$ cat config.mk
export PLATFORM = asap7
export DESIGN_NAME = digit_serial_adder
export DESIGN_NICKNAME = d
export VERILOG_FILES = /design/src/rtl/digit_serial_adder_pkg.sv /design/src/rtl/digit_serial_adder_digit_adder.sv /design/src/rtl/digit_serial_adder.sv
export SDC_FILE = /design/constraint.sdc
export NUM_CORES = 1
export LEC_CHECK = 0
export BUFFER_PORTS_ARGS = -buffer_cell BUFx4_ASAP7_75t_R
export CORE_AREA = 1 1 10.2 10.4
export CORNER = TC
export DETAILED_ROUTE_END_ITERATION = 7
export DIE_AREA = 0 0 11.2 11.4
export PLACE_DENSITY = 0.63
export SKIP_CTS_REPAIR_TIMING = 1
export SLEW_MARGIN = 5
export SYNTH_ARGS = -nofsm -noshare
export SYNTH_HDL_FRONTEND = slang
export SYNTH_HIERARCHICAL = 1
export SYNTH_MINIMUM_KEEP_SIZE = 0
export SYNTH_SLANG_ARGS = --single-unit
$ cat constraint.sdc
# times in ps, capacitances in fF
create_clock -name i_clk -period 740 [get_ports i_clk]
set_clock_uncertainty 5 [all_clocks]
set_input_delay 74 -clock i_clk [delete_from_list [all_inputs] [get_ports i_clk]]
set_output_delay 74 -clock i_clk [all_outputs]
set_load 5 [all_outputs]
$ cat src/rtl/digit_serial_adder_pkg.sv
// rtl/digit_serial_adder_pkg.sv - shared state encoding and sizing helpers for the digit-serial adder
package digit_serial_adder_pkg;

  typedef enum logic [1:0] {
    ST_IDLE = 2'd0,
    ST_RUN  = 2'd1,
    ST_DONE = 2'd2
  } state_e;

  // Digit counter width; a single digit still needs one counter bit.
  function automatic int cnt_width(input int ndig);
    return (ndig > 1) ? $clog2(ndig) : 1;
  endfunction

endpackage

$ cat src/rtl/digit_serial_adder_digit_adder.sv
// rtl/digit_serial_adder_digit_adder.sv - combinational DIGIT-bit ripple stage built from full-adder cells
module digit_adder #(
  parameter int DIGIT = 2
) (
  input  logic [DIGIT-1:0] i_a,
  input  logic [DIGIT-1:0] i_b,
  input  logic             i_cin,
  output logic [DIGIT-1:0] o_sum,
  output logic             o_cout,
  output logic             o_cmsb
);

  logic [DIGIT:0] carry;

  assign carry[0] = i_cin;

  for (genvar i = 0; i < DIGIT; i++) begin : g_fa
    assign o_sum[i]     = i_a[i] ^ i_b[i] ^ carry[i];
    assign carry[i+1]   = (i_a[i] & i_b[i]) | (carry[i] & (i_a[i] ^ i_b[i]));
  end

  // Carry into the top bit feeds signed overflow on the final digit.
  assign o_cout = carry[DIGIT];
  assign o_cmsb = carry[DIGIT-1];

endmodule

$ cat src/rtl/digit_serial_adder.sv
// rtl/digit_serial_adder.sv - multi-cycle add/subtract unit processing DIGIT bits per clock, LSB first
module digit_serial_adder
  import digit_serial_adder_pkg::*;
#(
  parameter int WIDTH = 8,
  parameter int DIGIT = 2
) (
  input  logic             i_clk,
  input  logic             i_rst_n,
  input  logic             i_valid,
  output logic             o_ready,
  input  logic [WIDTH-1:0] i_add_term1,
  input  logic [WIDTH-1:0] i_add_term2,
  input  logic             i_sub,
  output logic             o_valid,
  input  logic             i_ready,
  output logic [WIDTH:0]   o_result,
  output logic             o_overflow
);

  localparam int NDIG = WIDTH / DIGIT;
  localparam int CW   = cnt_width(NDIG);

  if (DIGIT < 1 || DIGIT > WIDTH || (WIDTH % DIGIT) != 0) begin : g_bad_params
    $error("digit_serial_adder: WIDTH must be a multiple of DIGIT with 1 <= DIGIT <= WIDTH");
  end

  state_e           state_q;
  logic [WIDTH-1:0] a_q;
  logic [WIDTH-1:0] b_q;
  logic             sub_q;
  logic             carry_q;
  logic             valid_q;
  logic             ovf_q;
  logic [CW-1:0]    cnt_q;
  logic [CW-1:0]    cnt_d;
  logic [WIDTH:0]   result_q;

  logic [DIGIT-1:0] dig_a;
  logic [DIGIT-1:0] dig_b;
  logic [DIGIT-1:0] dig_sum;
  logic             dig_cout;
  logic             dig_cmsb;
  logic             last_digit;

  assign dig_a      = a_q[int'(cnt_q)*DIGIT +: DIGIT];
  assign dig_b      = b_q[int'(cnt_q)*DIGIT +: DIGIT];
  assign last_digit = (cnt_q == CW'(NDIG - 1));
  assign cnt_d      = cnt_q + 1'b1;

  digit_adder #(
    .DIGIT (DIGIT)
  ) u_digit_adder (
    .i_a    (dig_a),
    .i_b    (dig_b),
    .i_cin  (carry_q),
    .o_sum  (dig_sum),
    .o_cout (dig_cout),
    .o_cmsb (dig_cmsb)
  );

  always_ff @(posedge i_clk or negedge i_rst_n) begin
    if (!i_rst_n) begin
      state_q  <= ST_IDLE;
      a_q      <= '0;
      b_q      <= '0;
      sub_q    <= 1'b0;
      carry_q  <= 1'b0;
      cnt_q    <= '0;
      result_q <= '0;
      ovf_q    <= 1'b0;
      valid_q  <= 1'b0;
    end else begin
      case (state_q)
        ST_IDLE: begin
          if (i_valid) begin
            // Subtraction runs as A + ~B + 1: invert B here, seed the carry with 1.
            a_q      <= i_add_term1;
            b_q      <= i_sub ? ~i_add_term2 : i_add_term2;
            sub_q    <= i_sub;
            carry_q  <= i_sub;
            cnt_q    <= '0;
            result_q <= '0;
            ovf_q    <= 1'b0;
            state_q  <= ST_RUN;
          end
        end
        ST_RUN: begin
          result_q[int'(cnt_q)*DIGIT +: DIGIT] <= dig_sum;
          carry_q <= dig_cout;
          if (last_digit) begin
            result_q[WIDTH] <= dig_cout ^ sub_q;
            ovf_q           <= dig_cmsb ^ dig_cout;
            valid_q         <= 1'b1;
            state_q         <= ST_DONE;
          end else begin
            cnt_q <= cnt_d;
          end
        end
        ST_DONE: begin
          if (i_ready) begin
            valid_q <= 1'b0;
            state_q <= ST_IDLE;
          end
        end
        default: begin
          valid_q <= 1'b0;
          state_q <= ST_IDLE;
        end
      endcase
    end
  end

  assign o_ready    = (state_q == ST_IDLE);
  assign o_valid    = valid_q;
  assign o_result   = result_q;
  assign o_overflow = ovf_q;

endmodule

Word level (Yosys, flattened, before mapping)
Index checks and enable logic that the tools add are counted.

word-level totals
  register bits after elaboration = 33
  bits in latches = 0
  RAM bits = 0
  bits in read-only memories = 0
  word-level logic and storage cells = 64
  memories kept = 0

cells by class
  add/subtract/negate cells = 2
  multiply operators = 0
  divide/modulo/power cells = 0
  $lt $le $gt $ge = 0
  equal/unequal tests = 7
  shift operators = 4
  muxes and demuxes = 20
  bitwise logic cells = 14
  reductions and logical operators = 8

operators with widths
  operator                count
  $neg 3->33              1
  $shift 2x33->9 const A  1
  $shiftx 2x33->9         1
  $pmux 9 s2              1
  $shiftx 8x4->2          2
  $reduce_and 3->1        4
  $mux 2                  5
  $bwmux 9                1
  $mux 9                  1
  $mux 8                  1
  $ne 2x2->1 const B      4
  $not 8->8               1
  $mux 1                  6
  $pmux 2 s3              1
  $xor 1x1->1             6
  $and 1x1->1             4
  $eq 2x2->1 const B      2
  $pmux 1 s2              2
  $pmux 2 s2              1
  $reduce_and 2->1        2
  $pmux 1 s3              1
  $add 2x1->2 const B     1
  $eq 2x1->1 const B      1
  $logic_not 2->1         1
  3 further kinds         4

Logic depth before layout (Yosys ltp)
Gate-level depths: netlist of run 1.

  depth in word-level cells = 9
  gate-level depth with buffers = 12

By module
The synthesis of run 1 kept the hierarchy.

modules (own cells, without submodules)
  module              instances  cells an instance  area an instance (µm²)
  digit_serial_adder  1          182                27.133
  digit_adder         1          6                  0.700

Worst setup path before layout of run 1
OpenSTA, ideal clock, no wires.

  path kind = register to register
  from = register cnt_q[0]
  to = register result_q[3] (netlist: o_result[3])
  library setup time = 19.0 ps
  arrival = 350.0 ps
  slack = 366.0 ps
  stages on the path, launching flop included = 12
  clock period less this slack = 374.0 ps
  cells stage by stage = DFFASRHQNx1 -> BUFx4f -> BUFx6f -> NAND2x1 -> OA211x2 -> AO21x1 -> FAx1 -> INVx3 -> FAx1 -> INVx3 -> AND5x1 -> AO21x1

on the way
  word-level cells in the longest chain between the ends = 8
  elaborated cells between the ends (all ways) = 14
  classes of those cells = 1 x add/sub; 4 x shift; 2 x mux; 7 x bitwise

RTL lines
  item                            line                                  text
  start: declaration              digit_serial_adder.sv:35              logic [CW-1:0] cnt_q;
  start signal: assignment        digit_serial_adder.sv:97              cnt_q <= cnt_d;
  $shiftx 8x4->2 *                digit_serial_adder.sv:47              assign dig_b = b_q[int'(cnt_q)*DIGIT +: DIGIT];
  named net dig_b[0]              digit_serial_adder.sv:40              logic [DIGIT-1:0] dig_b;
  $xor 1x1->1                     digit_serial_adder_digit_adder.sv:19  assign carry[i+1] = (i_a[i] & i_b[i]) | (carry[i] & (i_a[i] ^ i_b[i]));
  $and 1x1->1                     digit_serial_adder_digit_adder.sv:19
  $or 1x1->1 *                    digit_serial_adder_digit_adder.sv:19
  named net dig_cmsb              digit_serial_adder.sv:43              logic dig_cmsb;
  $xor 1x1->1 *                   digit_serial_adder_digit_adder.sv:18  assign o_sum[i] = i_a[i] ^ i_b[i] ^ carry[i];
  named net dig_sum[1]            digit_serial_adder.sv:41              logic [DIGIT-1:0] dig_sum;
  $shiftx 2x33->9 *               digit_serial_adder.sv:89              result_q[int'(cnt_q)*DIGIT +: DIGIT] <= dig_sum;
  $bwmux 9 *                      digit_serial_adder.sv:89
  $pmux 9 s2 *                    digit_serial_adder.sv:74              case (state_q)
  end signal: indexed assignment  digit_serial_adder.sv:89
  end signal: indexed assignment  digit_serial_adder.sv:92              result_q[WIDTH] <= dig_cout ^ sub_q;
  end: declaration                digit_serial_adder.sv:37              logic [WIDTH:0] result_q;

The timed path passes the listed nets; every way through them passes the cells marked *.
A chain may end at the register's enable or synchronous reset.

Worst setup path after layout of run 1
  from = register cnt_q[1]
  to = register result_q[1] (netlist: o_result[1])

The elaborated chain is that of the path after synthesis.

==> run metrics, run 1 <==
initial drt markers 32; commonest cells after routing, fill and taps aside 33 x DFFASRHQNx1, 33 x TIEHIx1, 32 x BUFx4, 25 x AO21x1, 23 x INVx1; WL/cell 1.39 um; Slew @ Worst Pin 188 ps; share of cells above drive strength 1 36.0%; largest cells by area after synthesis DFFASRHQNx1 45%, AO21x1 7.9%, NAND2x1 4.1%; width of the die 11.2 um; synthesized flop and latch total 33; WP buf/inv 3; CP Capture Type flip-flop; gr usage total 4.43%; Max IR drop VDD 2.27 mV; DRT Wirelength 439 um; CTS H-tree lvls 2; relative slew slack 41.2%; dpl hpwl 332 um; vias in the first global route 1642; Worst-Skew Late Latency 51 ps; number of library cell types mapped by synthesis 35; largest net degree at the start of global routing 34; Slew Limit Fails 0; area of the multi-input gates 12.2 um2; post-synthesis sequential area ratio 44.9%; Synth top area share 44.9%; GRT overflow 0; total die area 128 um2; IO Pins 33; RSZ-0062 raised after global routing no; clock sinks 33; min cycle time layout 446 ps; CP startpoint cnt_q[1]; area leader, netlist DFFASRHQNx1; synthesized area 27.8 um2; CP Cell Sequence INVx1 > OA211x2 > AO21x1 > FAx1 > INVx3 > FAx1 > INVx3 > AND5x1 > AO21x1; Mean Syn Cell Area 0.148 um2; area grow syn2layout 21.0%; Req. time, crit path 773 ps; DR vias/cell 5.39; fin nets 269; first-pass GRT wire length 735 um; CP top delay family compound AO/OA/AOI/OAI gates; Mapped Cells 188; Startpoint Class flip-flop; clk slew on worst S/H paths 32 ps; Max Clk Rate 2240 MHz; PD cells 9960 nW/um2; slowest CP cell DFFASRHQNx1; core area 83.8 um2; synth warn 33; post-route ant nets 0; drt pass-1 iters 3; routed vias 1699; Port-buffer cells 32; Crit Path Max Fanout 12; Reg area 12.5 um2; Max Cap Violations 0; Max Buffers Root-to-Sink 2; biggest cell delay along the critical path 98 ps; Final Total Pwr 0.336 mW; Min-Delay Path Class primary input to asynchronous set/reset pin; clock tree from TritonCTS built; worst hold slack 25.0 ps; fill count 458; FP Rows 34; diode count 0; root buf cell BUFx2; CTS buffer count 5; Final Cycle Share 60.2%; status finished, final reports clean; Setup TNS 0 ps; Final Wtd Congestion 0.531; DRC 0; RR Startpoint cnt_q[1]; Die Ht 11.4 um; kind of critical path flip-flop to flip-flop; endpoints failing hold 0; Arr. time, crit path 479 ps; Leak Pwr 22.0 nW; Starting Density 33.2%; Finish-stage setup viols 0
[stage by stage]
stage                     instance area, um2  util [%]  setup slack [ps]  cells
after floorplan                         29.2         -               366    220
after global placement                  32.8      39.2               301    307
after detailed placement                32.8      39.2               298    307
after CTS                               33.7      40.2               295    315
after global routing                    33.7      40.2               274    315
final                                   33.7      40.2               294    315
[synth_stat cells]
| cell | n |
|---|---|
| NAND3x2 | 1 |
| AO22x2 | 3 |
| OR4x1 | 3 |
| NOR2x1 | 10 |
| AND5x1 | 6 |
| AOI22x1 | 1 |
| AOI21x1 | 1 |
| AND2x4 | 1 |
| XNOR2x2 | 5 |
| OA31x2 | 1 |
| AO21x1 | 25 |
| BUFx2 | 3 |
| AND2x2 | 10 |
| INVx4 | 1 |
| OR3x1 | 1 |
| BUFx12f | 2 |
| AO22x1 | 1 |
| AND4x1 | 1 |
| BUFx4f | 1 |
| OA211x2 | 5 |
| BUFx3 | 4 |
| XOR2x2 | 5 |
| AND3x4 | 1 |
| INVx1 | 23 |
| TIEHIx1 | 1 |
| OAI21x1 | 2 |
| OA21x2 | 9 |
| AND3x1 | 3 |
| DFFASRHQNx1 | 33 |
| OR2x2 | 2 |
| BUFx6f | 3 |
| AO21x2 | 1 |
| INVx3 | 4 |
| NAND2x1 | 13 |
| FAx1 | 2 |
[cells by family (layout without fill, tap and decap cells)]
| logic type | Yosys count | count (layout) | synth area share, % |
|---|---|---|---|
| adders and majority gates | 2 | 2 | 1.47 |
| AOI/OAI and AO/OA | 49 | 49 | 18.2 |
| DFF | 33 | 33 | 44.9 |
| xor gates and xnor gates | 10 | 10 | 5.76 |
| buffers and inverters | 41 | 68 | 10.9 |
| other | 1 | 33 | 0.157 |
| and+or+nand+nor | 52 | 52 | 18.5 |
[worst register-to-register path, stage by stage, from the launching register on]
cell and delay, ps:
DFFASRHQNx1 98, INVx1 55, OA211x2 57, AO21x1 29
FAx1 34, INVx3 15, FAx1 61, INVx3 19
AND5x1 43, AO21x1 18
[where the power goes]
| group | total (mW) | internal, mW | leakage, nW | switching [mW] |
|---|---|---|---|---|
| clock | 0.0370 | 0.0194 | 1.02 | 0.0176 |
| combinational | 0.189 | 0.0952 | 15.4 | 0.0940 |
| sequential | 0.109 | 0.0838 | 5.65 | 0.0255 |
| total | 0.336 | 0.198 | 22.0 | 0.137 |
[area by class of cell]
cell class	instances	area share (%)
clock buffers	8	2.51
inverters	28	4.11
multi-input cells	113	36.4
flip-flops and latches	33	37.1
well taps	68	5.89
tie cells	33	4.29
repair buffers	32	9.70
[flip-flops by register name, indices dropped and copies added, names as in the netlist]
signal and flops:
state_q 2, o_valid 1, cnt_q 2, a_q 8
b_q 8, carry_q 1, o_result 9, sub_q 1
o_overflow 1
[metal layers]
metal	part of all wire, %	GRT usage (%)	routed length, um	vias to the layer above
M7	0	0	0	-
M6	0	0	0	0
M5	3.4	1.50	15	0
M4	8.4	2.16	37	16
M3	46	8.30	204	80
M2	41	9.89	182	912
M1	-	-	-	691
[final timing paths]
check / endpoint / slack [ps] / cells after the start
min: o_result[6] / 25 / 1
min reg2reg: o_valid / 51 / 1
max in group asynchronous: a_q[1] / 676 / 1
min in group i_clk: a_q[5] / 41 / 2
max reg2reg: o_result[1] / 294 / 9
max: o_result[1] / 294 / 9
No activity file was read; power rests on OpenSTA's default activity.
==> run 2: changes to the inputs <==
- clock period: 740 -> 440 ps (I/O delays scaled with it)
==> run 2 against run 1 <==
  * Via count rose by 5.1%
  * Sequential power up 57%
  * Cell count rose by 0.63%
  * Worst hold slack got worse by 13 ps
  * Total power grew 66%
  * Critical path depth is 1 higher
  * Clock-buffer cell count is 1 lower
==> run metrics, run 2 (synthesis gave the netlist of run 1 again) <==
status finished, final reports clean (unchanged); kind of critical path flip-flop to flip-flop (unchanged); CP Capture Type flip-flop (unchanged); fin nets 272 (was 269); root buf cell BUFx2 (unchanged); commonest cells after routing, fill and taps aside 33 x DFFASRHQNx1, 33 x TIEHIx1, 32 x BUFx4, 25 x AO21x1, 23 x INVx1 (unchanged); width of the die 11.2 um (unchanged); Final Wtd Congestion 0.530 (was 0.531); area grow syn2layout 21.3% (was 21.0%); gr usage total 4.69% (was 4.43%); post-route ant nets 0 (unchanged); clock tree from TritonCTS built (unchanged); Max Clk Rate 2580 MHz (was 2240 MHz); Leak Pwr 22.1 nW (was 22.0 nW); first-pass GRT wire length 772 um (was 735 um); Max Cap Violations 0 (unchanged); initial drt markers 38 (was 32); PD cells 16500 nW/um2 (was 9960 nW/um2); CTS H-tree lvls 2 (unchanged); Crit Path Max Fanout 25 (was 12); Setup TNS 0 ps (unchanged); largest net degree at the start of global routing 34 (unchanged); worst setup margin 52.8 ps (was 294 ps); Finish-stage setup viols 0 (unchanged); fill count 433 (was 458); vias in the first global route 1712 (was 1642); diode count 0 (unchanged); placed insts 309 (was 307); share of cells above drive strength 1 36.5% (was 36.0%); CTS buffer count 5 (unchanged); endpoints failing hold 0 (unchanged); IO Pins 33 (unchanged); post-layout utilization of the core 40.3% (was 40.2%); Slew @ Worst Pin 148 ps (was 188 ps); drt pass-1 iters 2 (was 3); GRT overflow 0 (unchanged); clock sinks 33 (unchanged); number of flip-flops in the largest register 9 (unchanged); RSZ-0062 raised after global routing no (unchanged); min cycle time layout 387 ps (was 446 ps); core area 83.8 um2 (unchanged); dpl hpwl 349 um (was 332 um); routed vias 1785 (was 1699); FP Rows 34 (unchanged); Arr. time, crit path 415 ps (was 479 ps); Startpoint Class flip-flop (unchanged); Port-buffer cells 32 (unchanged); total die area 128 um2 (unchanged); Max Buffers Root-to-Sink 2 (unchanged); relative slew slack 53.7% (was 41.2%); Final Cycle Share 88.0% (was 60.2%); Post-Layout Cell Count 317 (was 315); DRT Wirelength 465 um (was 439 um); Reg2Reg Depth 10 (was 9); DRC 0 (unchanged); Min-Delay Path Class primary input to asynchronous set/reset pin (unchanged); Slew Limit Fails 0 (unchanged); pre-CTS setup slack 56.3 ps (was 298 ps); Die Ht 11.4 um (unchanged); Max IR drop VDD 3.47 mV (was 2.27 mV); Starting Density 33.2% (unchanged); Worst-Skew Late Latency 50 ps (was 51 ps); DR vias/cell 5.63 (was 5.39); WL/cell 1.47 um (was 1.39 um); clk slew on worst S/H paths 29 ps (was 32 ps); Req. time, crit path 468 ps (was 773 ps)
==> run 2: cell types whose count changed in the layout (fill, tap and decap cells not counted), sizes merged <==
cell	change
BUF	+2
==> run 2: path summary, 6_finish.rpt <==
check	start	to	slack, ps
max reg2reg	cnt_q[0]	o_result[1]	53
min in group i_clk	i_add_term1[4]	a_q[4]	12
max in group asynchronous	i_rst_n	a_q[0]	390
max	cnt_q[0]	o_result[1]	53
min	i_rst_n	state_q[1]	12
min reg2reg	o_valid	o_valid	51
==> run 2: per-layer routing <==
metal,global-route usage (%),up-vias,wire length [um]
M6,0,0,0
M4,2.51,18,42
M3,8.84,86,223
M5,1.72,0,18
M2,10.1,985,180
M1,-,696,-
M7,0,-,0
==> run 2: report_power, final <==
group	switching, mW	internal, mW
Combinational	0.174	0.164
Sequential	0.0295	0.141
Clock	0.0268	0.0213
==> run 2: metrics by stage <==
step	instance area (um2)	power [mW]	hold slack, ps
after global routing	33.8	0.580	5.70
after CTS	33.7	0.561	-3.15
after detailed placement	33.1	0.514	53.0
after global placement	33.1	0.511	52.1
after floorplan	29.2	0.484	17.8
final	33.8	0.557	12.1
==> run 2: final cells by class <==
type	instances	area (um2)	area share [%]
inverter	28	1.39	4.10
tap	68	1.98	5.87
sequential	33	12.5	37.1
multi-input combinational	113	12.2	36.3
tie	33	1.44	4.28
timing repair buffer	35	3.57	10.6
clock buffer	7	0.612	1.81
==> run 2: critical path, cell delays in order (launching register included) <==
cell         delay [ps]
DFFASRHQNx1          64
BUFx6f               30
NAND2x1              12
OA211x2              36
AO21x1               28
FAx1                 34
INVx3                15
FAx1                 61
INVx3                19
AND5x1               42
AO21x1               18
==> run 3: changes to the inputs <==
- CORE_AREA: 1 1 10.2 10.4 -> 1 1 10.1 10.3
- DIE_AREA: 0 0 11.2 11.4 -> 0 0 11.1 11.3
- SYNTH_HIERARCHICAL: 1 -> unset
- SYNTH_MINIMUM_KEEP_SIZE: 0 -> unset
==> run 3 against run 2 <==
  * Flip-flop and latch count is the same
  * Clock-buffer cell count unchanged
  * Area after synthesis down 2.8%
==> run metrics, run 3 <==
Mapped Cells 183 (was 188); RSZ-0062 raised after global routing no (unchanged); combinational fraction of design power 58.8% (was 60.7%); slowest CP cell DFFASRHQNx1 (unchanged); post-route ant nets 0 (unchanged); GRT overflow 0 (unchanged); Startpoint Class flip-flop (unchanged); width of the die 11.1 um (was 11.2 um); relative slew slack 55.7% (was 53.7%); vias in the first global route 1656 (was 1712); most common cell in the netlist DFFASRHQNx1 (unchanged); CP top delay family adder cells (unchanged); Setup TNS 0 ps (unchanged); Final Wtd Congestion 0.529 (was 0.530); fin nets 270 (was 272); largest net degree at the start of global routing 34 (unchanged); IO Pins 33 (unchanged); top post-synthesis cells by count 33 x DFFASRHQNx1, 23 x INVx1, 15 x NAND2x1, 12 x AO21x1 (was 33 x DFFASRHQNx1, 25 x AO21x1, 23 x INVx1, 13 x NAND2x1); Slew Limit Fails 0 (unchanged); grt M3 use 9.26% (was 8.84%); Final Cycle Share 91.2% (was 88.0%); PD cells 16600 nW/um2 (was 16500 nW/um2); area leader, netlist DFFASRHQNx1 (unchanged); FFs w/ async S/R, synth 100% (unchanged); FP Rows 34 (unchanged); Cell Int Power 0.322 mW (was 0.327 mW); first-pass GRT wire length 779 um (was 772 um); fill count 433 (unchanged); Crit path top cell by count FAx1; Synth top area share 46.3% (was 44.9%); root buf cell BUFx2 (unchanged); DRT Wirelength 480 um (was 465 um); CTS buffer count 5 (unchanged); Crit Path Max Fanout 12 (was 25); final instance area 33.5 um2 (was 33.8 um2); Die Ht 11.3 um (was 11.4 um); drt pass-1 iters 2 (unchanged); Slew @ Worst Pin 142 ps (was 148 ps); GR peak layer M2 (unchanged); sw frac 42.0% (was 41.3%); status finished, final reports clean (unchanged); Min-Delay Path Class primary input to asynchronous set/reset pin (unchanged); Req. time, crit path 468 ps (about the same); WL/cell 1.52 um (was 1.47 um); share of cells above drive strength 1 38.9% (was 36.5%); Finish-stage setup viols 0 (unchanged); worst hold slack 11.4 ps (was 12.1 ps); largest cells by area after synthesis DFFASRHQNx1 46%, NAND2x1 4.9%, AO21x1 3.9% (was DFFASRHQNx1 45%, AO21x1 7.9%, NAND2x1 4.1%); core area 83.3 um2 (was 83.8 um2); Flop pwr share 32.4% (was 30.6%); RR Startpoint cnt_q[1] (was cnt_q[0]); Max IR drop VDD 4.13 mV (was 3.47 mV); Max Buffers Root-to-Sink 2 (unchanged); DR vias/cell 5.69 (was 5.63); area grow syn2layout 23.8% (was 21.3%); CTS H-tree lvls 2 (unchanged); clock sinks 33 (unchanged); Reg area 12.5 um2 (unchanged); synth warn 1 (was 33); routed vias 1792 (was 1785); Final Total Pwr 0.555 mW (was 0.557 mW); synthesized flop and latch total 33 (unchanged); post-synthesis sequential area ratio 46.3% (was 44.9%); biggest cell delay along the critical path 102 ps (was 64 ps); top_reg_cell synth DFFASRHQNx1 (unchanged); M2 Track Usage GR 11.1% (was 10.1%); gr usage total 4.82% (was 4.69%); clk slew on worst S/H paths 30 ps (was 29 ps); synthesized area 27.0 um2 (was 27.8 um2); Leak Pwr 21.9 nW (was 22.1 nW); WP buf/inv 0 (was 3); number of flip-flops in the largest register 9 (unchanged); initial drt markers 45 (was 38); kind of critical path flip-flop to flip-flop (unchanged); Max Clk Rate 2490 MHz (was 2580 MHz); DRC 0 (unchanged); clock share of power 8.9% (was 8.6%); clock tree from TritonCTS built (unchanged); dpl hpwl 355 um (was 349 um); commonest cells after routing, fill and taps aside 33 x DFFASRHQNx1, 33 x TIEHIx1, 32 x BUFx4, 23 x INVx1, 15 x NAND2x1 (was 33 x DFFASRHQNx1, 33 x TIEHIx1, 32 x BUFx4, 25 x AO21x1, 23 x INVx1); endpoints failing hold 0 (unchanged); Port-buffer cells 32 (unchanged); Mean Syn Cell Area 0.148 um2 (about the same); Switching Power 0.233 mW (was 0.230 mW); min cycle time layout 401 ps (was 387 ps); Worst-Skew Late Latency 50 ps (about the same); number of library cell types mapped by synthesis 29 (was 35); area of the multi-input gates 12.2 um2 (about the same); Arr. time, crit path 430 ps (was 415 ps); total die area 125 um2 (was 128 um2); CP Capture Type flip-flop (unchanged); grt M4 use 2.13% (was 2.51%); Max Cap Violations 0 (unchanged); diode count 0 (unchanged); Starting Density 32.5% (was 33.2%); Placement Cell Area 32.8 um2 (was 33.1 um2); CP startpoint cnt_q[1] (was cnt_q[0]); CP Cell Sequence NAND2x1 > OA211x2 > AO21x1 > FAx1 > FAx1 > AND5x1 > AO21x2 (was BUFx6f > NAND2x1 > OA211x2 > AO21x1 > FAx1 > INVx3 > FAx1 > INVx3 > AND5x1 > AO21x1)
## run 3: cell types whose count changed after synthesis, moves of 2 or more
cell | before | now
OA211x2 | 5 | 7
AO22x2 | 3 | 0
BUFx6f | 3 | 1
NAND2x1 | 13 | 15
BUFx3 | 4 | 6
AO21x1 | 25 | 12
OAI22x1 | 0 | 3
AO21x2 | 1 | 9
INVx2 | 0 | 3
INVx3 | 4 | 0
## run 3: final timing paths
path                          endpoint  slack, ps  cells after the start
setup / recovery           o_result[5]         39                      7
hold / removal             o_result[6]         11                      2
setup reg to reg           o_result[5]         39                      7
hold reg to reg             o_overflow         51                      1
max in group asynchronous     cnt_q[1]        387                      2
min in group i_clk              a_q[2]         12                      2
## run 3: cell type report
cell class | count | area share, %
clock buffer | 7 | 1.83
inverter | 26 | 3.53
multi-input combinational | 112 | 36.3
sequential | 33 | 37.4
tap | 68 | 5.92
tie | 33 | 4.31
timing repair buffer | 36 | 10.8
## run 3: kinds of logic after synthesis
group / count (synthesis) / synth area share [%]
other: 1 / 0.162
adders and majority gates: 2 / 1.51
xor gates and xnor gates: 10 / 5.93
AOI/OAI and AO/OA: 46 / 18.4
and+or+nand+nor: 54 / 19.1
buffers and inverters: 37 / 8.63
DFF: 33 / 46.3
## run 3: worst register-to-register path: stages (launching register included)
cell         delay (ps)
DFFASRHQNx1         102
NAND2x1              16
OA211x2              38
AO21x1               28
FAx1                 42
FAx1                 85
AND5x1               50
AO21x2               19
## run 3: metal layers
metal  wire length (um)  up-vias
M5                   10        0
M7                    0        -
M6                    0        0
M1                    -      691
M2                  195      995
M3                  231       91
M4                   43       15
## run 3: power by group through the flow
stage / Sequential [mW] / Combinational [mW] / Clock (mW)
2_1_floorplan: 0.169 / 0.299 / 0
3_3_place_gp: 0.182 / 0.325 / 0
3_5_place_dp: 0.183 / 0.326 / 0
4_1_cts: 0.180 / 0.327 / 0.0503
5_1_grt: 0.183 / 0.341 / 0.0528
6_report: 0.180 / 0.326 / 0.0492
## run 3: stage by stage
stage               setup WS (ps)  util, %  instances
global route                 20.3     40.2        315
detailed placement           43.6     39.4        307
global placement             48.1     39.4        307
CTS                          36.2     40.1        314
floorplan                    56.9        -        215
finish                       38.5     40.2        315
